This design was run with modified .lib files in place of the original ASAP7 PDK's. Gate delays, capacitances and power were changed (see the excerpt below), so these are not the results of the original ASAP7. The PDK's .lef, .gds and wire RC files are unchanged.

==> config.mk <==
export PLATFORM = asap7
export DESIGN_NAME = div_share_ctrl
export DESIGN_NICKNAME = d
export VERILOG_FILES = /design/src/rtl/div_share_ctrl.sv
export SDC_FILE = /design/constraint.sdc
export NUM_CORES = 1
export LEC_CHECK = 0
export ABC_AREA = 0
export BUFFER_PORTS_ARGS = -buffer_cell BUFx2_ASAP7_75t_R
export CAP_MARGIN = 20
export CORE_ASPECT_RATIO = 1.25
export CORE_MARGIN = 3
export CORE_UTILIZATION = 35
export CORNER = WC
export DETAILED_ROUTE_END_ITERATION = 8
export HOLD_SLACK_MARGIN = 10.0
export MAX_ROUTING_LAYER = M5
export PLACE_DENSITY = 0.65
export SETUP_SLACK_MARGIN = 50.0
export SKIP_LAST_GASP = 1
export SYNTH_ARGS = -nofsm -noshare
export SYNTH_HDL_FRONTEND = slang
export SYNTH_SLANG_ARGS = --single-unit
export WC_NLDM_LIB_FILES = /design/modified/asap7sc7p5t_AO_RVT_SS_nldm_211120.lib /design/modified/asap7sc7p5t_INVBUF_RVT_SS_nldm_220122.lib /design/modified/asap7sc7p5t_OA_RVT_SS_nldm_211120.lib /design/modified/asap7sc7p5t_SIMPLE_RVT_SS_nldm_211120.lib /design/modified/asap7sc7p5t_SEQ_RVT_SS_nldm_220123.lib
==> constraint.sdc <==
# times in ps, capacitances in fF
create_clock -name clk -period 2630 [get_ports clk]
set_input_delay 394.5 -clock clk [delete_from_list [all_inputs] [get_ports clk]]
set_output_delay 394.5 -clock clk [all_outputs]
set_load 2 [all_outputs]
==> src/rtl/div_share_ctrl.sv <==
// Arbitrates NREQ requesters onto one external combinational divider.
// Zero divisors are answered locally. The divider output is sampled after DIV_LAT cycles.
module div_share_ctrl #(
  parameter int unsigned NREQ    = 3,
  parameter int unsigned W       = 24,
  parameter int unsigned DIV_LAT = 2
) (
  input  logic            clk,
  input  logic            rst_n,
  input  logic [NREQ-1:0] req_valid,
  output logic [NREQ-1:0] req_ready,
  input  logic [NREQ*W-1:0] req_dividend,
  input  logic [NREQ*W-1:0] req_divisor,
  output logic [W-1:0]    div_dividend,
  output logic [W-1:0]    div_divisor,
  input  logic [W-1:0]    div_quotient,
  input  logic [W-1:0]    div_remainder,
  output logic            rsp_valid,
  input  logic            rsp_ready,
  output logic [1:0]      rsp_id,
  output logic [W-1:0]    rsp_quotient,
  output logic [W-1:0]    rsp_remainder,
  output logic            rsp_divzero,
  output logic            busy,
  output logic [7:0]      divzero_cnt
);

  localparam int unsigned PW = 2;
  localparam int unsigned CW = (DIV_LAT > 1) ? $clog2(DIV_LAT) : 1;

  typedef enum logic [1:0] {
    S_IDLE = 2'd0,
    S_WAIT = 2'd1,
    S_RESP = 2'd2
  } state_t;

  state_t          state_q;
  state_t          state_d;
  logic [PW-1:0]   ptr_q;
  logic [CW-1:0]   cnt_q;
  logic [W-1:0]    op_dividend_q;
  logic [W-1:0]    op_divisor_q;

  logic            gnt_found;
  logic [PW-1:0]   gnt_idx;
  logic [PW-1:0]   scan_idx;
  logic [W-1:0]    sel_dividend;
  logic [W-1:0]    sel_divisor;
  logic            accept;
  logic            zero_op;
  logic            capture;

  // Round-robin scan: first valid requester at or after ptr, wrapping.
  always_comb begin
    gnt_found = 1'b0;
    gnt_idx   = '0;
    scan_idx  = '0;
    for (int unsigned k = 0; k < NREQ; k++) begin
      scan_idx = PW'((32'(ptr_q) + k) % NREQ);
      if (!gnt_found && req_valid[scan_idx]) begin
        gnt_found = 1'b1;
        gnt_idx   = scan_idx;
      end
    end
  end

  always_comb begin
    sel_dividend = req_dividend[32'(gnt_idx) * W +: W];
    sel_divisor  = req_divisor[32'(gnt_idx) * W +: W];
  end

  // Ready is offered only to the winner and only while idle and out of reset.
  always_comb begin
    req_ready = '0;
    if (rst_n && (state_q == S_IDLE) && gnt_found) begin
      req_ready[gnt_idx] = 1'b1;
    end
  end

  always_ff @(posedge clk or negedge rst_n) begin
    if (!rst_n) begin
      state_q <= S_IDLE;
    end else begin
      state_q <= state_d;
    end
  end

  always_comb begin
    state_d = state_q;
    accept  = 1'b0;
    zero_op = 1'b0;
    capture = 1'b0;
    case (state_q)
      S_IDLE: begin
        if (gnt_found) begin
          accept = 1'b1;
          if (sel_divisor == '0) begin
            zero_op = 1'b1;
            state_d = S_RESP;
          end else begin
            state_d = S_WAIT;
          end
        end
      end
      S_WAIT: begin
        if (cnt_q == '0) begin
          capture = 1'b1;
          state_d = S_RESP;
        end
      end
      S_RESP: begin
        if (rsp_ready) begin
          state_d = S_IDLE;
        end
      end
      default: state_d = S_IDLE;
    endcase
  end

  // Operand latch, pointer advance and settle counter.
  always_ff @(posedge clk or negedge rst_n) begin
    if (!rst_n) begin
      ptr_q         <= '0;
      cnt_q         <= '0;
      op_dividend_q <= '0;
      op_divisor_q  <= '0;
      rsp_id        <= '0;
    end else begin
      if (accept) begin
        op_dividend_q <= sel_dividend;
        op_divisor_q  <= sel_divisor;
        rsp_id        <= gnt_idx;
        ptr_q         <= (gnt_idx == PW'(NREQ - 1)) ? '0 : PW'(gnt_idx + PW'(1));
        if (!zero_op) begin
          cnt_q <= CW'(DIV_LAT - 1);
        end
      end else if ((state_q == S_WAIT) && (cnt_q != '0)) begin
        cnt_q <= CW'(cnt_q - CW'(1));
      end
    end
  end

  // Response capture; a zero divisor bypasses the divider entirely.
  always_ff @(posedge clk or negedge rst_n) begin
    if (!rst_n) begin
      rsp_valid     <= 1'b0;
      busy          <= 1'b0;
      rsp_quotient  <= '0;
      rsp_remainder <= '0;
      rsp_divzero   <= 1'b0;
      divzero_cnt   <= '0;
    end else begin
      rsp_valid <= (state_d == S_RESP);
      busy      <= (state_d != S_IDLE);
      if (zero_op) begin
        rsp_quotient  <= '1;
        rsp_remainder <= sel_dividend;
        rsp_divzero   <= 1'b1;
        if (divzero_cnt != 8'hFF) begin
          divzero_cnt <= 8'(divzero_cnt + 8'd1);
        end
      end else if (capture) begin
        rsp_quotient  <= div_quotient;
        rsp_remainder <= div_remainder;
        rsp_divzero   <= 1'b0;
      end
    end
  end

  assign div_dividend = op_dividend_q;
  assign div_divisor  = op_divisor_q;

endmodule

==> asap7_excerpts/config.mk <==
# Excerpt of asap7/config.mk
# A value set with ?= is a default, which the design's own settings replace.
export DONT_USE_CELLS          = *x1p*_ASAP7* *xp*_ASAP7*
export DONT_USE_CELLS          += SDF* ICG*
export IO_PLACER_H             ?= M4
export IO_PLACER_V             ?= M5
export PLACE_DENSITY ?= 0.60
export MIN_ROUTING_LAYER       ?= M2
export MIN_CLK_ROUTING_LAYER   ?= M4
export MAX_ROUTING_LAYER       ?= M7
==> asap7_excerpts/tech.lef <==
# Excerpt of asap7/lef/asap7_tech_1x_201209.lef
LAYER M1
  TYPE ROUTING ;
  DIRECTION VERTICAL ;
  PITCH 0.036 ;
  WIDTH 0.018 ;
END M1
LAYER M2
  TYPE ROUTING ;
  DIRECTION HORIZONTAL ;
  WIDTH 0.018 ;
  PITCH 0.045 0.036 ;
END M2
LAYER M3
  TYPE ROUTING ;
  DIRECTION VERTICAL ;
  PITCH 0.036 ;
  WIDTH 0.018 ;
END M3
LAYER M4
  TYPE ROUTING ;
  DIRECTION HORIZONTAL ;
  PITCH 0.048 ;
  WIDTH 0.024 ;
END M4
LAYER M5
  TYPE ROUTING ;
  DIRECTION VERTICAL ;
  PITCH 0.048 ;
  WIDTH 0.024 ;
END M5
LAYER M6
  TYPE ROUTING ;
  DIRECTION HORIZONTAL ;
  PITCH 0.064 ;
  WIDTH 0.032 ;
END M6
LAYER M7
  TYPE ROUTING ;
  DIRECTION VERTICAL ;
  PITCH 0.064 ;
  WIDTH 0.032 ;
  TYPE ROUTING ;
  DIRECTION VERTICAL ;
END M7
# Excerpt of asap7/lef/asap7sc7p5t_28_R_1x_220121a.lef
SITE asap7sc7p5t
  CLASS CORE ;
  SIZE 0.054 BY 0.270 ;
END asap7sc7p5t
==> asap7_excerpts/setRC.tcl <==
# Excerpt of asap7/setRC.tcl
# Resistance in kohm and capacitance in fF, per um of wire. Final timing uses extracted values instead.
set_layer_rc -layer M2 -resistance 4.62311E-02 -capacitance 1.84542E-01
set_layer_rc -layer M3 -resistance 3.63251E-02 -capacitance 1.53955E-01
set_layer_rc -layer M4 -resistance 2.03083E-02 -capacitance 1.89434E-01
set_layer_rc -layer M5 -resistance 1.93005E-02 -capacitance 1.71593E-01
set_layer_rc -layer M6 -resistance 1.18619E-02 -capacitance 1.76146E-01
set_layer_rc -layer M7 -resistance 1.25311E-02 -capacitance 1.47030E-01
set_wire_rc -signal -resistance 3.23151E-02 -capacitance 1.73323E-01
set_wire_rc -clock -resistance 5.13971E-02 -capacitance 1.44549E-01
==> asap7_excerpts/modified/cells.lib <==
/* modified .lib: these are not the original PDK's values */
/* An excerpt, not the whole library; the values are the modified ones that the flow read. It holds,
   for a selection of cell families, the type with the most instances after synthesis of the first
   run. It also covers part of the worst setup path after layout of the first run. Delay tables are
   given for some arcs of that path, cut to the rows and columns near its slews and loads. Further
   tables are examples, with their first few index points only. All files have the units and
   conditions of the first. Other cells, attributes and tables are omitted. */
/* /design/modified/asap7sc7p5t_AO_RVT_SS_nldm_211120.lib (modified) */
library (asap7sc7p5t_AO_RVT_SS_nldm_211120) {
  delay_model : table_lookup;
  capacitive_load_unit (1,ff);
  leakage_power_unit : "1pW";
  time_unit : "1ps";
  voltage_unit : "1V";
  nom_voltage : 0.63;
  lu_table_template (delay_template_7x7_x1) {
    variable_1 : input_net_transition;
    variable_2 : total_output_net_capacitance;
  }
  cell (AO21x1_ASAP7_75t_R) {
    area : 0.08748;
    leakage_power () {
      value : 2393.36;
    }
    pin (Y) {
      direction : output;
      function : "(A1 * A2) + (B)";
      max_capacitance : 46.08;
    }
    pin (A1) {
      direction : input;
      capacitance : 0.571102;
      rise_capacitance : 0.571102;
      fall_capacitance : 0.562837;
    }
    pin (A2) {
      direction : input;
      capacitance : 0.58636;
      rise_capacitance : 0.586096;
      fall_capacitance : 0.58636;
    }
    pin (B) {
      direction : input;
      capacitance : 0.587347;
      rise_capacitance : 0.583129;
      fall_capacitance : 0.587347;
    }
  }
  cell (AOI21x1_ASAP7_75t_R) {
    area : 0.11664;
    pin (Y) {
      direction : output;
      function : "(!A1 * !B) + (!A2 * !B)";
      max_capacitance : 23.04;
      timing () {
        related_pin : "A1";
        timing_sense : negative_unate;
        timing_type : combinational;
        cell_fall (delay_template_7x7_x1) {
          index_1 ("160, 320");
          index_2 ("0.72, 1.44, 2.88");
          values ( \
            "50.4539, 61.4567, 79.7359", \
            "67.5329, 82.1431, 106.626" \
          );
        }
      }
    }
    pin (A1) {
      direction : input;
      capacitance : 1.14269;
      rise_capacitance : 1.1331;
      fall_capacitance : 1.14269;
    }
    pin (A2) {
      direction : input;
      capacitance : 0.982741;
      rise_capacitance : 0.982741;
      fall_capacitance : 0.980244;
    }
    pin (B) {
      direction : input;
      capacitance : 1.18365;
      rise_capacitance : 1.18365;
      fall_capacitance : 1.18131;
    }
  }
}
/* /design/modified/asap7sc7p5t_INVBUF_RVT_SS_nldm_220122.lib (modified) */
library (asap7sc7p5t_INVBUF_RVT_SS_nldm_211120) {
  lu_table_template (delay_template_7x7_x1) {
    variable_1 : input_net_transition;
    variable_2 : total_output_net_capacitance;
  }
  power_lut_template (power_template_7x7_x1) {
    variable_1 : input_transition_time;
    variable_2 : total_output_net_capacitance;
  }
  cell (BUFx2_ASAP7_75t_R) {
    area : 0.0729;
    leakage_power () {
      value : 2715.7;
    }
    pin (Y) {
      direction : output;
      function : "A";
      max_capacitance : 92.16;
      timing () {
        related_pin : "A";
        timing_sense : positive_unate;
        timing_type : combinational;
        cell_rise (delay_template_7x7_x1) {
          index_1 ("5, 10, 20");
          index_2 ("11.52, 23.04, 46.08");
          values ( \
            "94.0368, 153.926, 273.487", \
            "97.1198, 156.879, 276.485", \
            "102.919, 162.86, 282.426" \
          );
        }
      }
    }
    pin (A) {
      direction : input;
      capacitance : 0.69897;
      rise_capacitance : 0.69897;
      fall_capacitance : 0.698797;
    }
  }
  cell (INVx1_ASAP7_75t_R) {
    area : 0.04374;
    leakage_power () {
      value : 544.512;
    }
    pin (Y) {
      direction : output;
      function : "!A";
      max_capacitance : 46.08;
      timing () {
        related_pin : "A";
        timing_sense : negative_unate;
        timing_type : combinational;
        cell_rise (delay_template_7x7_x1) {
          index_1 ("40, 80");
          index_2 ("0.72, 1.44");
          values ( \
            "34.4868, 45.8728", \
            "45.7081, 61.5626" \
          );
        }
      }
      internal_power () {
        related_pin : "A";
        rise_power (power_template_7x7_x1) {
          index_1 ("5, 10, 20");
          index_2 ("0.72, 1.44, 2.88");
          values ( \
            "0.0728676, 0.0739925, 0.0747921", \
            "0.0707846, 0.0723879, 0.0733306", \
            "0.0683978, 0.0695063, 0.0706876" \
          );
        }
      }
    }
    pin (A) {
      direction : input;
      capacitance : 0.572978;
      rise_capacitance : 0.572978;
      fall_capacitance : 0.572331;
    }
  }
}
/* /design/modified/asap7sc7p5t_OA_RVT_SS_nldm_211120.lib (modified) */
library (asap7sc7p5t_OA_RVT_SS_nldm_211120) {
  lu_table_template (delay_template_7x7_x1) {
    variable_1 : input_net_transition;
    variable_2 : total_output_net_capacitance;
  }
  power_lut_template (power_template_7x7_x1) {
    variable_1 : input_transition_time;
    variable_2 : total_output_net_capacitance;
  }
  cell (OA211x2_ASAP7_75t_R) {
    area : 0.11664;
    leakage_power () {
      value : 2671.22;
    }
    pin (Y) {
      direction : output;
      function : "(A1 * B * C) + (A2 * B * C)";
      max_capacitance : 92.16;
      internal_power () {
        related_pin : "C";
        when : "(!A1 * A2 * B)";
        rise_power (power_template_7x7_x1) {
          index_1 ("5, 10");
          index_2 ("1.44, 2.88, 5.76");
          values ( \
            "0.145646, 0.149463, 0.15489", \
            "0.144961, 0.148789, 0.154266" \
          );
        }
      }
    }
    pin (A1) {
      direction : input;
      capacitance : 0.484194;
      rise_capacitance : 0.481558;
      fall_capacitance : 0.484194;
    }
    pin (A2) {
      direction : input;
      capacitance : 0.515101;
      rise_capacitance : 0.515101;
      fall_capacitance : 0.51462;
    }
    pin (B) {
      direction : input;
      capacitance : 0.390488;
      rise_capacitance : 0.390488;
      fall_capacitance : 0.38513;
    }
    pin (C) {
      direction : input;
      capacitance : 0.401417;
      rise_capacitance : 0.401417;
      fall_capacitance : 0.394048;
    }
  }
  cell (OAI21x1_ASAP7_75t_R) {
    area : 0.11664;
    pin (Y) {
      direction : output;
      function : "(!A1 * !A2) + (!B)";
      max_capacitance : 46.08;
      timing () {
        related_pin : "A2";
        timing_sense : negative_unate;
        timing_type : combinational;
        cell_rise (delay_template_7x7_x1) {
          index_1 ("80, 160");
          index_2 ("2.88, 5.76, 11.52, 23.04");
          values ( \
            "73.5247, 104.809, 162.593, 277.538", \
            "92.7421, 130.609, 193.926, 309.402" \
          );
        }
      }
    }
    pin (A1) {
      direction : input;
      capacitance : 1.10022;
      rise_capacitance : 1.10022;
      fall_capacitance : 1.08977;
    }
    pin (A2) {
      direction : input;
      capacitance : 0.935573;
      rise_capacitance : 0.935573;
      fall_capacitance : 0.933574;
    }
    pin (B) {
      direction : input;
      capacitance : 1.24929;
      rise_capacitance : 1.2483;
      fall_capacitance : 1.24929;
    }
  }
}
/* /design/modified/asap7sc7p5t_SIMPLE_RVT_SS_nldm_211120.lib (modified) */
library (asap7sc7p5t_SIMPLE_RVT_SS_nldm_211120) {
  lu_table_template (delay_template_7x7_x1) {
    variable_1 : input_net_transition;
    variable_2 : total_output_net_capacitance;
  }
  cell (AND2x2_ASAP7_75t_R) {
    area : 0.08748;
    leakage_power () {
      value : 1987.44;
    }
    pin (Y) {
      direction : output;
      function : "(A * B)";
      max_capacitance : 92.16;
      timing () {
        related_pin : "A";
        timing_sense : positive_unate;
        timing_type : combinational;
        cell_rise (delay_template_7x7_x1) {
          index_1 ("5, 10, 20");
          index_2 ("1.44, 2.88, 5.76");
          values ( \
            "30.5981, 36.7334, 47.5394", \
            "32.14, 38.2723, 49.0859", \
            "34.9727, 41.0858, 51.8961" \
          );
        }
      }
    }
    pin (A) {
      direction : input;
      capacitance : 0.447496;
      rise_capacitance : 0.447496;
      fall_capacitance : 0.437154;
    }
    pin (B) {
      direction : input;
      capacitance : 0.490388;
      rise_capacitance : 0.489888;
      fall_capacitance : 0.490388;
    }
  }
  cell (NAND2x1_ASAP7_75t_R) {
    area : 0.08748;
    leakage_power () {
      value : 734.328;
    }
    pin (Y) {
      direction : output;
      function : "(!A) + (!B)";
      max_capacitance : 46.08;
      timing () {
        related_pin : "A";
        timing_sense : negative_unate;
        timing_type : combinational;
        cell_rise (delay_template_7x7_x1) {
          index_1 ("5, 10, 20");
          index_2 ("0.72, 1.44, 2.88");
          values ( \
            "19.3231, 25.4502, 37.4463", \
            "21.4456, 27.6253, 39.6712", \
            "26.0124, 32.1546, 44.2008" \
          );
        }
      }
    }
    pin (A) {
      direction : input;
      capacitance : 1.05438;
      rise_capacitance : 1.05438;
      fall_capacitance : 1.01736;
    }
    pin (B) {
      direction : input;
      capacitance : 1.05387;
      rise_capacitance : 1.05376;
      fall_capacitance : 1.05387;
    }
  }
  cell (NOR2x1_ASAP7_75t_R) {
    area : 0.08748;
    leakage_power () {
      value : 960.296;
    }
    pin (Y) {
      direction : output;
      function : "(!A * !B)";
      max_capacitance : 46.08;
      timing () {
        related_pin : "A";
        timing_sense : negative_unate;
        timing_type : combinational;
        cell_rise (delay_template_7x7_x1) {
          index_1 ("5, 10, 20");
          index_2 ("0.72, 1.44, 2.88");
          values ( \
            "19.662, 26.2187, 39.1888", \
            "21.9633, 28.5686, 41.592", \
            "25.9471, 32.6017, 45.7044" \
          );
        }
      }
    }
    pin (A) {
      direction : input;
      capacitance : 1.21286;
      rise_capacitance : 1.17789;
      fall_capacitance : 1.21286;
    }
    pin (B) {
      direction : input;
      capacitance : 1.23279;
      rise_capacitance : 1.23279;
      fall_capacitance : 1.23057;
    }
  }
  cell (OR3x2_ASAP7_75t_R) {
    area : 0.10206;
    pin (Y) {
      direction : output;
      function : "(A) + (B) + (C)";
      max_capacitance : 92.16;
      timing () {
        related_pin : "C";
        timing_sense : positive_unate;
        timing_type : combinational;
        cell_fall (delay_template_7x7_x1) {
          index_1 ("80, 160");
          index_2 ("5.76, 11.52, 23.04, 46.08");
          values ( \
            "135.861, 162.868, 210.627, 301.498", \
            "152.617, 180.36, 228.908, 320.12" \
          );
        }
      }
    }
    pin (A) {
      direction : input;
      capacitance : 0.637698;
      rise_capacitance : 0.637698;
      fall_capacitance : 0.636582;
    }
    pin (B) {
      direction : input;
      capacitance : 0.590162;
      rise_capacitance : 0.581882;
      fall_capacitance : 0.590162;
    }
    pin (C) {
      direction : input;
      capacitance : 0.624423;
      rise_capacitance : 0.614594;
      fall_capacitance : 0.624423;
    }
  }
  cell (OR4x1_ASAP7_75t_R) {
    area : 0.10206;
    leakage_power () {
      value : 981.303;
    }
    pin (Y) {
      direction : output;
      function : "(A) + (B) + (C) + (D)";
      max_capacitance : 46.08;
    }
    pin (A) {
      direction : input;
      capacitance : 0.642626;
      rise_capacitance : 0.642626;
      fall_capacitance : 0.639357;
    }
    pin (B) {
      direction : input;
      capacitance : 0.591461;
      rise_capacitance : 0.584038;
      fall_capacitance : 0.591461;
    }
    pin (C) {
      direction : input;
      capacitance : 0.586789;
      rise_capacitance : 0.577619;
      fall_capacitance : 0.586789;
    }
    pin (D) {
      direction : input;
      capacitance : 0.608937;
      rise_capacitance : 0.597738;
      fall_capacitance : 0.608937;
    }
  }
  cell (TIEHIx1_ASAP7_75t_R) {
    area : 0.04374;
    leakage_power () {
      value : 0.959242;
    }
    pin (H) {
      direction : output;
      function : "1";
    }
  }
  cell (XNOR2x2_ASAP7_75t_R) {
    area : 0.16038;
    leakage_power () {
      value : 3279.96;
    }
    pin (Y) {
      direction : output;
      function : "(A * B) + (!A * !B)";
      max_capacitance : 92.16;
      timing () {
        related_pin : "A";
        timing_sense : positive_unate;
        timing_type : combinational;
        when : "B";
        cell_rise (delay_template_7x7_x1) {
          index_1 ("5, 10");
          index_2 ("1.44, 2.88");
          values ( \
            "30.6146, 36.2645", \
            "31.8851, 37.5371" \
          );
        }
      }
    }
    pin (A) {
      direction : input;
      capacitance : 1.01948;
      rise_capacitance : 1.01856;
      fall_capacitance : 1.01948;
    }
    pin (B) {
      direction : input;
      capacitance : 0.970434;
      rise_capacitance : 0.970434;
      fall_capacitance : 0.874222;
    }
  }
}
/* /design/modified/asap7sc7p5t_SEQ_RVT_SS_nldm_220123.lib (modified) */
library (asap7sc7p5t_SEQ_RVT_SS_nldm_220123) {
  lu_table_template (delay_template_7x7) {
    variable_1 : input_net_transition;
    variable_2 : total_output_net_capacitance;
  }
  power_lut_template (passive_power_template_7x1) {
    variable_1 : input_transition_time;
  }
  cell (DFFASRHQNx1_ASAP7_75t_R) {
    area : 0.37908;
    leakage_power () {
      value : 6206.8;
    }
    pin (QN) {
      direction : output;
      function : "IQN";
      max_capacitance : 46.08;
      timing () {
        related_pin : "CLK";
        timing_sense : non_unate;
        timing_type : rising_edge;
        cell_rise (delay_template_7x7) {
          index_1 ("5, 10, 20");
          index_2 ("0.72, 1.44, 2.88");
          values ( \
            "104.067, 115.288, 133.894", \
            "106.609, 117.85, 136.451", \
            "111.741, 122.992, 141.595" \
          );
        }
      }
    }
    pin (CLK) {
      direction : input;
      capacitance : 0.416623;
      rise_capacitance : 0.416623;
      fall_capacitance : 0.41606;
      internal_power () {
        when : "(!D * !RESETN * !SETN * !QN)";
        rise_power (passive_power_template_7x1) {
          index_1 ("5, 10");
          values ( \
            "0.227127, 0.225445" \
          );
        }
      }
    }
    pin (D) {
      direction : input;
      capacitance : 0.506699;
      rise_capacitance : 0.506699;
      fall_capacitance : 0.500825;
    }
    pin (RESETN) {
      direction : input;
      capacitance : 0.675864;
      rise_capacitance : 0.675864;
      fall_capacitance : 0.673023;
    }
    pin (SETN) {
      direction : input;
      capacitance : 0.985354;
      rise_capacitance : 0.985354;
      fall_capacitance : 0.984864;
    }
    ff (IQN,IQNN) {
      clear : "!SETN";
      clocked_on : "CLK";
      next_state : "!D";
      preset : "!RESETN";
    }
  }
}
(results with the modified .lib)
* After elaboration in Yosys (flattened, before gate mapping) *
Cells that the tools add are included.
Widths: inputs -> output; s select.

storage, ports and cells
  bits in registers = 114
  input port bits = 198
  output and inout port bits = 112
  logic and storage cells = 86

cells by class
  $add $sub $neg = 5
  multiply operators = 1
  div/mod/pow operators = 3
  $lt $le $gt $ge = 5
  eq/ne operators = 6
  shift-type cells = 2
  mux-type cells = 37
  reductions and logical operators = 15

operator list
  operator               count
  $shiftx 72x8->24       2
  $mux 24                4
  $mod 32x2->32 const B  2
  $mod 2x2->32 const B   1
  $logic_not 24->1       1
  $mux 1                 19
  $mux 2                 8
  $lt 2x3->1 const B     4
  $add 8x1->8 const B    1
  $ne 8x8->1 const B     1
  $bmux 1 s2             3
  $eq 2x2->1 const B     3
  $logic_and 1x1->1      6
  $pmux 2 s3             1
  $reduce_bool 2->1      3
  $mul 2x2->4 const B    1
  $reduce_and 2->1       2
  $add 2x1->3 const B    1
  $add 2x2->3 const B    1
  $mux 3                 1
  $add 2x1->2 const B    1
  $demux 1 s2            1
  $eq 2x1->1 const B     1
  $ge 2x1->1 const B     1
  other kinds (4)        5

* Longest topological paths before layout *
Gate-level depths: netlist of the first run.

  word-level depth = 18
  mapped depth = 12
  mapped depth without buffers = 9

* Worst setup path before layout of the first run *
OpenSTA, ideal clock, no wires.

  kind = input -> register
  from = in req_valid[0]
  to = reg rsp_quotient[14]
  library setup time = 52.2 ps
  data arrival time = 1285.9 ps
  required time = 2577.8 ps
  slack = 1291.9 ps
  stages = 12
  path buffers = 3
  cells stage by stage = AO21x1 > AO221x2 > BUFx12f > BUFx12f > AOI22x1 > AOI21x1 > OR4x1 > OR4x1 > OR3x2 > BUFx6f > OA211x2 > INVx2

on the way
  longest elaborated chain between the ends = 16
  elaborated cells between the ends (all ways) = 24
  those cells by class = mul: 1; shift: 1; mux: 16; reduce/logical: 6

RTL lines
  item                                                 line  text
  start, declared                                      10    input logic [NREQ-1:0] req_valid,
  $bmux 1 s2                                           60    if (!gnt_found && req_valid[scan_idx]) begin
  $mux 1 (implied by the code)                         60
  $mux 1                                               60
  $logic_not 1->1                                      60
  $logic_and 1x1->1                                    60
  $mux 1                                               60
  $logic_not 1->1                                      60
  $logic_and 1x1->1                                    60
  $mux 2                                               60
  $mul 2x2->4                                          69    sel_divisor = req_divisor[32'(gnt_idx) * W +: W];
  $shiftx 72x8->24                                     69
  $logic_not 24->1                                     97    if (sel_divisor == '0) begin
  $mux 1                                               97
  $mux 1 (*)                                           95    if (gnt_found) begin
  $mux 1 (*)                                           93    case (state_q)
  $mux 24 / $reduce_bool 2->1 (equally long branches)  n/a
  end signal, assigned                                 163   rsp_quotient <= div_quotient;
  end, declared                                        21    output logic [W-1:0] rsp_quotient,

Every way passes the cells marked *; elsewhere a longest branch is shown, timed or not. The select of a mux whose other input is x is not followed.
A chain may end at the register's enable or synchronous reset.

* Final worst setup path of the first run *
  from = in req_valid[1]
  to = reg rsp_quotient[23]

The elaborated chain is that of the path after synthesis.

* The excerpt's cells in the synthesized netlist of the first run *
cells by type
  library cell      count  area of all instances (µm²)
  INVx1             162    7.086
  DFFASRHQNx1       112    42.457
  OA211x2           69     8.048
  AO21x1            60     5.249
  NAND2x1           51     4.461
  BUFx2             46     3.353
  AND2x2            32     2.799
  OAI21x1           27     3.149
  NOR2x1            25     2.187
  AOI21x1           22     2.566
  OR4x1             10     1.021
  XNOR2x2           6      0.962
  OR3x2             1      0.102
  TIEHIx1           1      0.044
  other types (17)  150    16.257
  total             774    99.742

* Cell delays on the worst setup path of the routed design of the first run *
With extracted wires. A load is pins plus wire; the timer also models wire resistance, so a delay can differ from the table's value at that load.

launch
  kind = input -> register
  input arrival = 394.5 ps

arc by arc
  library cell  pins   transitions  input wire delay (ps)  input transition (ps)  load capacitance (fF)  arc delay (ps)  output arrival (ps)
  BUFx2         A->Y   rise->rise   0.1                    0.3                    18.44                  125.7           520.3
  OAI22x1       A1->Y  rise->fall   1.9                    231.9                  0.72                   75.3            597.5
  BUFx2         A->Y   fall->fall   0.0                    89.0                   15.14                  143.6           741.1
  OAI21x1       A2->Y  fall->rise   0.6                    142.0                  6.24                   129.7           871.4
  BUFx5         A->Y   rise->rise   0.3                    210.0                  49.16                  221.8           1093.5
  AOI21x1       A1->Y  rise->fall   12.4                   264.0                  1.61                   77.5            1183.4
  OR4x1         D->Y   fall->fall   0.2                    93.2                   1.04                   116.5           1300.1
  OR4x1         D->Y   fall->fall   0.2                    43.5                   3.79                   136.8           1437.0
  OR3x2         C->Y   fall->fall   0.4                    88.3                   16.26                  179.8           1617.2
  OA211x2       B->Y   fall->fall   9.3                    171.1                  0.64                   164.8           1791.4
  INVx1         A->Y   fall->rise   0.0                    40.1                   0.68                   33.9            1825.3

end of the path
  data arrival time = 1825.4 ps
  required time = 2762.0 ps
  slack = 936.7 ps

(results with the modified .lib)
==> results.md, run 1 <==
| Result | Value |
|---|---|
| M4 wire length | 503 um |
| Gates resized, CTS repair | 0 |
| Wire length on M3 | 1450 um |
| Mapped Area | 99.7 sq um |
| Final min period | 1693 ps |
| Final-report max-slew violation count | 0 |
| Die Footprint | 525 sq um |
| Clock Latency Late Sink | 182 ps |
| Width of the chip | 21.1 um |
| Starting utilization of the core area | 0.355 |
| Mapped Cells | 774 |
| Worst r2r dst | rsp_quotient[23] |
| Arrival time of data at the critical path endpoint | 1825 ps |
| Vias in the first global route | 7655 |
| Worst r2r path cells | 11 |
| Mean routed wirelength per cell | 2.61 um |
| Worst Hold Class | flop to flop |
| Total of flip-flops plus latches after synthesis | 112 |
| Final Total Pwr | 0.226 mW |
| Library cells used by synthesis | 31 |
| Ratio of routed vias to standard cells | 6.39 |
| Number of max-capacitance violations reported | 0 |
| Max rail drop VDD | 0.000535 V |
| Chip height | 24.9 um |
| Sequential share of the synthesized area | 0.426 |
| Category of cells accounting for the largest share of critical-path delay | buffers and inverters |
| Htree depth | 3 |
| Placed wire-length estimate after detailed placement | 2820 um |
| Cell count after placement | 1288 |
| Critical-path top delay cell | BUFx5_ASAP7_75t_R |
| Post-CTS Hold Fix Bufs | 0 |
| Cell-by-cell listing of the critical path | BUFx2, OAI22x1, BUFx2, OAI21x1, BUFx5, AOI21x1, OR4x1, OR4x1, OR3x2, OA211x2, INVx1 |
| Final wirelength | 3410 um |
| GRT Total Usage | 0.0990 |
| Total of buffers placed on input and output ports | 309 |
| Unrepaired setup endpoints after global routing | no |
| Clock tree from TritonCTS | built |
| # diodes | 0 |
| Yosys Warn Count | 1 |
| Critical path data required time | 2762 ps |
| Crit Path Class | primary input to flop |
| Hold violation total from the final report | 0 |
| Core area | 281 sq um |
| # nets final | 1359 |
| Slew at the pin closest to its max-slew limit | 287 ps |
| Worst path bufs/invs | 4 |
| Final-layout setup total negative slack | 0 ps |
| CTS buffer count | 9 |
| Kind of end point of the critical path | flop |
| Post-CTS Setup Inserts | 0 |
| Type of origin of the critical path | primary input |
| Util after Layout | 0.460 |
| Most used cells in the layout excluding fill and tap cells | 314 x BUFx2_ASAP7_75t_R, 164 x INVx1_ASAP7_75t_R, 112 x DFFASRHQNx1_ASAP7_75t_R, 112 x TIEHIx1_ASAP7_75t_R, 69 x OA211x2_ASAP7_75t_R |
| Leak | 1560 nW |
| Peak clock frequency supported by timing | 0.591 GHz |
| Crit path max fanout | 45 |
| Clock transition at path regs | 69 ps |
| Antenna Nets Post-Route | 0 |
| Worst Hold Launch | cnt_q |
| Number of DRC violations after detailed routing | 0 |
| Clock Tree Buf Depth | 2 |
| Finish-stage setup viols | 0 |
| Crit share post-route | 0.644 |
| Final cell count without fillers | 1304 |
| Global-route wire length before repair | 4880 um |
| Average cell area after synthesis | 0.129 sq um |
| Number of sinks handled by clock tree synthesis | 112 |
| Worst R2R Start | ptr_q[0] |
| Remaining global-route overflow | 0 |
| Wire length the detailed router placed on M2 | 1170 um |
| FP Rows | 69 |
| Most common cell after layout, fill and taps aside | BUFx2_ASAP7_75t_R |
| DR pass1 iterations | 4 |
| Signed area change from the synthesized netlist to the final layout | 29.4% |
| DR vias | 8330 |
| R2r setup slk | 1074 ps |
| Ratio of cells with drive above 1 in the final layout | 0.426 |
| Power Density | 1750 nW/um^2 |
| Crit path largest cell delay | 222 ps |
| Iter 0 DRT Violations | 174 |
| Run status | completed |
| Worst hold slack | 129 ps |
| Top-Level Pins | 310 |
| Clock root buffer | BUFx4_ASAP7_75t_R |
| Number of cells on the worst hold path | 1 |
| End of the worst hold path | cnt_q |
| Routability cong. | 0.611 |
| Fin Clk Skew | 15.0 ps |
| Pin count of the biggest net entering global routing | 73 |
| Max-slew headroom at the worst pin | 0.104 |
## layer usage
layer	vias to the layer above	global-route usage	part of all wire
M7	-	-	0
M6	0	-	0
M5	0	0.0375	0.084
M4	176	0.0515	0.15
M3	574	0.141	0.43
M2	4399	0.147	0.34
M1	3181	-	-
## cell type report
type	instances	area, sq um
clock inverters	3	0.160
multi-input cells	422	44.1
fillers	1590	152
flip-flops and latches	112	42.5
tie cells	112	4.90
well taps	138	4.02
inverters	184	8.37
repair buffers	320	23.8
clock buffers	13	1.33
## kinds of logic (layout without fill, tap and decap cells)
| logic type | count (synthesis) | after routing | share of synthesized area |
|---|---|---|---|
| other | 1 | 112 | 0.000439 |
| buffers and inverters | 239 | 520 | 0.132 |
| AOI/OAI and AO/OA | 253 | 253 | 0.286 |
| DFF | 112 | 112 | 0.426 |
| xor gates and xnor gates | 6 | 6 | 0.00965 |
| and+or+nand+nor | 163 | 163 | 0.146 |
## worst max-delay path by stage
stage / from / endpoint / slack [ps] / cells past startpoint
6_report: req_valid[1] / rsp_quotient[23] / 937 / 11
5_1_grt: req_valid[1] / rsp_quotient[23] / 909 / 11
4_1_cts: req_valid[1] / rsp_quotient[23] / 962 / 11
3_5_place_dp: req_valid[1] / rsp_quotient[0] / 760 / 11
3_3_place_gp: req_valid[1] / rsp_quotient[0] / 786 / 11
2_1_floorplan: req_valid[0] / rsp_quotient[14] / 1292 / 12
## flip-flops by register name, summed over array words and instances, names as in the netlist
name,cells
div_dividend,24
state_q,1
rsp_divzero,1
busy,1
divzero_cnt,8
ptr_q,2
rsp_quotient,24
rsp_remainder,24
div_divisor,24
rsp_valid,1
rsp_id,1
cnt_q,1
## Yosys cell counts
cell type | count | area, sq um
OAI22x1_ASAP7_75t_R | 1 | 0.146
OA21x2_ASAP7_75t_R | 25 | 2.55
OA211x2_ASAP7_75t_R | 69 | 8.05
AND4x1_ASAP7_75t_R | 1 | 0.102
OR2x2_ASAP7_75t_R | 5 | 0.437
AOI22x1_ASAP7_75t_R | 22 | 3.21
INVx1_ASAP7_75t_R | 162 | 7.09
AO221x2_ASAP7_75t_R | 1 | 0.160
BUFx6f_ASAP7_75t_R | 5 | 0.729
NOR3x1_ASAP7_75t_R | 1 | 0.160
INVx2_ASAP7_75t_R | 22 | 1.28
NAND2x1_ASAP7_75t_R | 51 | 4.46
OAI21x1_ASAP7_75t_R | 27 | 3.15
AOI21x1_ASAP7_75t_R | 22 | 2.57
BUFx3_ASAP7_75t_R | 1 | 0.0875
OR4x1_ASAP7_75t_R | 10 | 1.02
OR3x1_ASAP7_75t_R | 6 | 0.525
BUFx2_ASAP7_75t_R | 46 | 3.35
TIEHIx1_ASAP7_75t_R | 1 | 0.0437
AND3x1_ASAP7_75t_R | 30 | 2.62
DFFASRHQNx1_ASAP7_75t_R | 112 | 42.5
NOR2x1_ASAP7_75t_R | 25 | 2.19
OA22x2_ASAP7_75t_R | 2 | 0.292
NAND3x1_ASAP7_75t_R | 1 | 0.160
AO22x1_ASAP7_75t_R | 24 | 3.15
BUFx4f_ASAP7_75t_R | 1 | 0.117
AND2x2_ASAP7_75t_R | 32 | 2.80
BUFx12f_ASAP7_75t_R | 2 | 0.525
AO21x1_ASAP7_75t_R | 60 | 5.25
XNOR2x2_ASAP7_75t_R | 6 | 0.962
OR3x2_ASAP7_75t_R | 1 | 0.102
## stage by stage
step	instance area, sq um	worst slack [ps]
final	129	937
after global routing	129	909
after CTS	129	962
after detailed placement	128	760
after global placement	128	786
after floorplan	105	1292
## power by group
group | total (mW) | switching [mW] | internal, mW
combinational | 0.131 | 0.0745 | 0.0559
sequential | 0.0767 | 0.00701 | 0.0693
clock | 0.0181 | 0.0123 | 0.00568
## worst register-to-register path, stage by stage (launching register included)
cell and delay (ps):
DFFASRHQNx1_ASAP7_75t_R 181, INVx2_ASAP7_75t_R 58, OAI22x1_ASAP7_75t_R 43, BUFx2_ASAP7_75t_R 144
OAI21x1_ASAP7_75t_R 130, BUFx5_ASAP7_75t_R 222, AOI21x1_ASAP7_75t_R 90, OR4x1_ASAP7_75t_R 117
OR4x1_ASAP7_75t_R 137, OR3x2_ASAP7_75t_R 180, OA211x2_ASAP7_75t_R 174, INVx1_ASAP7_75t_R 34
(Power assumes the default switching activity.)
==> run 2: changes to the inputs <==
clock period = 1740 ps   (was 2630 ps; I/O delays follow)
(results with the modified .lib)
==> results.md, run 2 (synthesis results as in run 1) <==
| Result | Value |
|---|---|
| PnR worst setup slack | 401 ps |
| Remaining global-route overflow | 0 |
| Leak | 1560 nW |
| Final Total Pwr | 0.341 mW |
| Crit share post-route | 0.770 |
| Post-CTS Setup Inserts | 0 |
| Clock root buffer | BUFx4_ASAP7_75t_R |
| CTS buffer count | 9 |
| Mean routed wirelength per cell | 2.67 um |
| Type of origin of the critical path | primary input |
| Clock tree from TritonCTS | built |
| Ratio of cells with drive above 1 in the final layout | 0.428 |
| Htree depth | 3 |
| Fin Clk Skew | 15.2 ps |
| Final min period | 1339 ps |
| Most used cells in the layout excluding fill and tap cells | 312 x BUFx2_ASAP7_75t_R, 163 x INVx1_ASAP7_75t_R, 112 x DFFASRHQNx1_ASAP7_75t_R, 112 x TIEHIx1_ASAP7_75t_R, 69 x OA211x2_ASAP7_75t_R |
| Number of DRC violations after detailed routing | 0 |
| Width of the chip | 21.1 um |
| Pin count of the biggest net entering global routing | 66 |
| Max-slew headroom at the worst pin | 0.0553 |
| Arrival time of data at the critical path endpoint | 1477 ps |
| Hold violation total from the final report | 0 |
| Chip height | 24.9 um |
| DR vias | 8544 |
| R2r setup slk | 422 ps |
| Slew at the pin closest to its max-slew limit | 302 ps |
| Placed wire-length estimate after detailed placement | 2870 um |
| Final-report max-slew violation count | 0 |
| Most common cell after layout, fill and taps aside | BUFx2_ASAP7_75t_R |
| Clock transition at path regs | 70 ps |
| Signed area change from the synthesized netlist to the final layout | 29.4% |
| Crit path max fanout | 26 |
| Vias in the first global route | 7705 |
| Finish-stage setup viols | 0 |
| Global-route wire length before repair | 4960 um |
| Max rail drop VDD | 0.000868 V |
| Routability cong. | 0.618 |
| # diodes | 0 |
| # nets final | 1362 |
| Worst hold slack | 82.6 ps |
| Power Density | 2640 nW/um^2 |
| Final wirelength | 3480 um |
| Antenna Nets Post-Route | 0 |
| Number of max-capacitance violations reported | 0 |
| Unrepaired setup endpoints after global routing | no |
| Worst setup slack before clock tree synthesis | 214 ps |
| Critical path data required time | 1878 ps |
| Clock Latency Late Sink | 183 ps |
| Starting utilization of the core area | 0.355 |
| Number of sinks handled by clock tree synthesis | 112 |
| Ratio of routed vias to standard cells | 6.55 |
| Crit Path Class | primary input to flop |
| DR pass1 iterations | 4 |
| Top-Level Pins | 310 |
| FP Rows | 69 |
| Total of buffers placed on input and output ports | 309 |
| Worst Hold Class | primary input to async pin |
| Iter 0 DRT Violations | 234 |
| GRT Total Usage | 0.101 |
| Gates resized, CTS repair | 0 |
| Post-CTS Hold Fix Bufs | 0 |
| Final-layout setup total negative slack | 0 ps |
| Clock Tree Buf Depth | 2 |
| Kind of end point of the critical path | flop |
| Run status | completed |
| Peak clock frequency supported by timing | 0.747 GHz |
| Die Footprint | 525 sq um |
| Core area | 281 sq um |
## run 2: worst paths after layout
check,endpoint,start,cells past startpoint
max reg2reg,rsp_quotient[1],ptr_q[0],10
min in group clk,cnt_q,cnt_q,1
max in group asynchronous,rsp_remainder[12],rst_n,2
min reg2reg,cnt_q,cnt_q,1
min,divzero_cnt[0],rst_n,1
max,rsp_quotient[1],req_valid[1],11
## run 2: final cells by class
| class | count | area [sq um] |
|---|---|---|
| Clock buffer | 10 | 1.04 |
| Clock inverter | 4 | 0.262 |
| Fill cell | 1578 | 152 |
| Inverter | 184 | 8.37 |
| Multi-Input combinational cell | 422 | 44.1 |
| Sequential cell | 112 | 42.5 |
| Tap cell | 138 | 4.02 |
| Tie cell | 112 | 4.90 |
| Timing Repair Buffer | 323 | 24.0 |
## run 2: worst max-delay path, stage by stage
cell	delay (ps)
BUFx2_ASAP7_75t_R	125
INVx2_ASAP7_75t_R	59
AO221x2_ASAP7_75t_R	142
BUFx5_ASAP7_75t_R	146
AOI22x1_ASAP7_75t_R	56
AOI21x1_ASAP7_75t_R	42
OR4x1_ASAP7_75t_R	120
OR4x1_ASAP7_75t_R	136
OR3x2_ASAP7_75t_R	180
OA211x2_ASAP7_75t_R	162
INVx1_ASAP7_75t_R	33
## run 2: stage by stage
stage | std cells | instance area [sq um] | utilization
global placement | 1291 | 128 | 0.455
finish | 1305 | 129 | 0.460
global route | 1305 | 129 | 0.460
floorplan | 885 | 105 | -
CTS | 1305 | 129 | 0.460
detailed placement | 1291 | 128 | 0.455
## run 2: routing by layer
layer	wire, um	global-route usage	share of wire	vias to the layer above
M4	473	0.0469	0.14	171
M6	0	-	0	0
M5	267	0.0357	0.077	0
M1	-	-	-	3185
M7	0	-	0	-
M3	1520	0.143	0.44	600
M2	1220	0.156	0.35	4588
## run 2: power by group
part           switching, mW  internal, mW
Sequential            0.0106         0.105
Clock                 0.0189       0.00716
Combinational          0.113        0.0849
Total                  0.143         0.197
==> run 3: changes to the inputs <==
PLACE_DENSITY = 0.68   (was 0.65)
clock period = 1225 ps   (was 1740 ps; I/O delays follow)
(results with the modified .lib)
==> results.md, run 3 (synthesis results as in run 1) <==
| Result | Value |
|---|---|
| Run status | completed |
| Ratio of routed vias to standard cells | 6.44 |
| Placed wire-length estimate after detailed placement | 2860 um |
| Power share of the sequential group | 0.334 |
| Wire length the detailed router placed on M2 | 1180 um |
| Slew at the pin closest to its max-slew limit | 293 ps |
| Crit path max fanout | 20 |
| Finish-stage setup viols | 0 |
| Global-route wire length before repair | 5020 um |
| Most common cell after layout, fill and taps aside | BUFx2_ASAP7_75t_R |
| DP Area | 130 sq um |
| Critical path data required time | 1375 ps |
| Internal power | 0.283 mW |
| Signed area change from the synthesized netlist to the final layout | 32.6% |
| Crit share post-route | 0.963 |
| Power Density | 3720 nW/um^2 |
| Clock Tree Buf Depth | 2 |
| Htree depth | 3 |
| Number of max-capacitance violations reported | 0 |
| Clock tree from TritonCTS | built |
| Vias in the first global route | 7982 |
| Share of total power consumed by net switching | 0.421 |
| Final wirelength | 3490 um |
| Layout Cell Area excl Fill | 132 sq um |
| Clock root buffer | BUFx4_ASAP7_75t_R |
| GRT M2 Usage | 0.150 |
| Clock Latency Late Sink | 187 ps |
| GRT Total Usage | 0.101 |
| Number of filler instances in the final layout | 1502 |
| Final-report max-slew violation count | 0 |
| Remaining global-route overflow | 0 |
| Final Total Pwr | 0.492 mW |
| M4 Usage GRT | 0.0467 |
| Core area | 281 sq um |
| Share of total power in combinational logic | 0.585 |
| Clock power frac | 0.081 |
| Max rail drop VDD | 0.00114 V |
| Total of buffers placed on input and output ports | 309 |
| Wire length on M3 | 1520 um |
| FP Rows | 69 |
| Peak clock frequency supported by timing | 0.848 GHz |
| Arrival time of data at the critical path endpoint | 1330 ps |
| Starting utilization of the core area | 0.355 |
| DR pass1 iterations | 3 |
| Die Footprint | 525 sq um |
| Final min period | 1179 ps |
| Routability cong. | 0.603 |
| Top-Level Pins | 310 |
| DR vias | 8613 |
| Kind of end point of the critical path | flop |
| Iter 0 DRT Violations | 197 |
| Leak | 1630 nW |
| Pin count of the biggest net entering global routing | 69 |
| Width of the chip | 21.1 um |
| Hold violation total from the final report | 0 |
| Max-slew headroom at the worst pin | 0.0855 |
| Number of sinks handled by clock tree synthesis | 112 |
| Crit Path Class | flop to flop |
| Chip height | 24.9 um |
| Worst Hold Class | primary input to flop |
| Most used cells in the layout excluding fill and tap cells | 335 x BUFx2_ASAP7_75t_R, 163 x INVx1_ASAP7_75t_R, 112 x DFFASRHQNx1_ASAP7_75t_R, 112 x TIEHIx1_ASAP7_75t_R, 69 x OA211x2_ASAP7_75t_R |
| Unrepaired setup endpoints after global routing | yes |
| CTS buffer count | 9 |
| Ratio of cells with drive above 1 in the final layout | 0.445 |
| # nets final | 1392 |
| Mean routed wirelength per cell | 2.61 um |
| Clock transition at path regs | 82 ps |
| Number of DRC violations after detailed routing | 0 |
| M3 track demand over resource | 0.147 |
| # diodes | 0 |
| M4 wire length | 478 um |
| Fin Clk Skew | 16.0 ps |
| P_sw | 0.207 mW |
| Type of origin of the critical path | flop |
| Antenna Nets Post-Route | 0 |
| Busiest layer in global routing | M2 |
-- run 3: changes by cell type in the layout (fill, tap and decap cells not counted), sizes merged --
cell	previous run	this run
BUF	333	360
INV	188	191
OR3	7	9
-- run 3: routing by layer --
metal  up-vias  part of all wire
M7           -                 0
M6           0                 0
M5           0             0.088
M4         184              0.14
M3         580              0.44
M2        4598              0.34
M1        3251                 -
-- run 3: power by group through the flow --
stage	Clock, mW	Combinational (mW)	Sequential, mW
final	0.0398	0.288	0.164
after floorplan	0	0.212	0.165
after CTS	0.0409	0.292	0.164
after global placement	0	0.289	0.167
after detailed placement	0	0.291	0.167
after global routing	0.0434	0.306	0.167
-- run 3: through the flow --
step | hold WS, ps | setup WS (ps) | std cells | utilization | setup TNS (ps)
2_1_floorplan | 126 | 96.8 | 885 | - | 0
3_3_place_gp | 130 | -23.2 | 1316 | 0.463 | -444
3_5_place_dp | 132 | -31.6 | 1316 | 0.463 | -596
4_1_cts | 39.6 | 43.6 | 1336 | 0.471 | 0
5_1_grt | 35.5 | 17.0 | 1337 | 0.471 | 0
6_report | 49.8 | 45.8 | 1337 | 0.471 | 0
-- run 3: cell type report --
| class | instances | area, sq um | area share |
|---|---|---|---|
| sequential | 112 | 42.5 | 0.321 |
| tap | 138 | 4.02 | 0.0304 |
| tie | 112 | 4.90 | 0.0371 |
| clock buffer | 9 | 0.919 | 0.00695 |
| multi-input combinational | 424 | 44.4 | 0.335 |
| clock inverter | 7 | 0.583 | 0.00441 |
| inverter | 184 | 8.37 | 0.0633 |
| timing repair buffer | 351 | 26.6 | 0.201 |
-- run 3: worst paths after layout --
path | startpoint | end | slack (ps) | depth (start not counted)
max | ptr_q[0] | divzero_cnt[3] | 46 | 10
min | rsp_ready | rsp_valid | 50 | 3
max reg2reg | ptr_q[0] | divzero_cnt[3] | 46 | 10
min reg2reg | cnt_q | cnt_q | 128 | 1
max in group asynchronous | rst_n | div_dividend[9] | 877 | 3
min in group asynchronous | rst_n | divzero_cnt[0] | 51 | 2
-- run 3: critical path, stage by stage, from the launching register on --
cell and delay, ps:
DFFASRHQNx1_ASAP7_75t_R 183, INVx2_ASAP7_75t_R 59, AND3x1_ASAP7_75t_R 81, BUFx6f_ASAP7_75t_R 88, OA211x2_ASAP7_75t_R 90, AOI21x1_ASAP7_75t_R 33, OR4x1_ASAP7_75t_R 111, OR4x2_ASAP7_75t_R 154
OR4x2_ASAP7_75t_R 169, OR4x1_ASAP7_75t_R 118, XNOR2x2_ASAP7_75t_R 48
-- run 3: repair_timing --
| action | in CTS | in global routing |
|---|---|---|
| endpoints found under the hold margin | 14 | 0 |
| cloned | 2 | 0 |
| setup buffers | 1 | 1 |
| resized for setup | 8 | 1 |
| hold buffers | 1 | 0 |
| pin swaps | 3 | 1 |
| endpoints found under the setup margin | 51 | 27 |
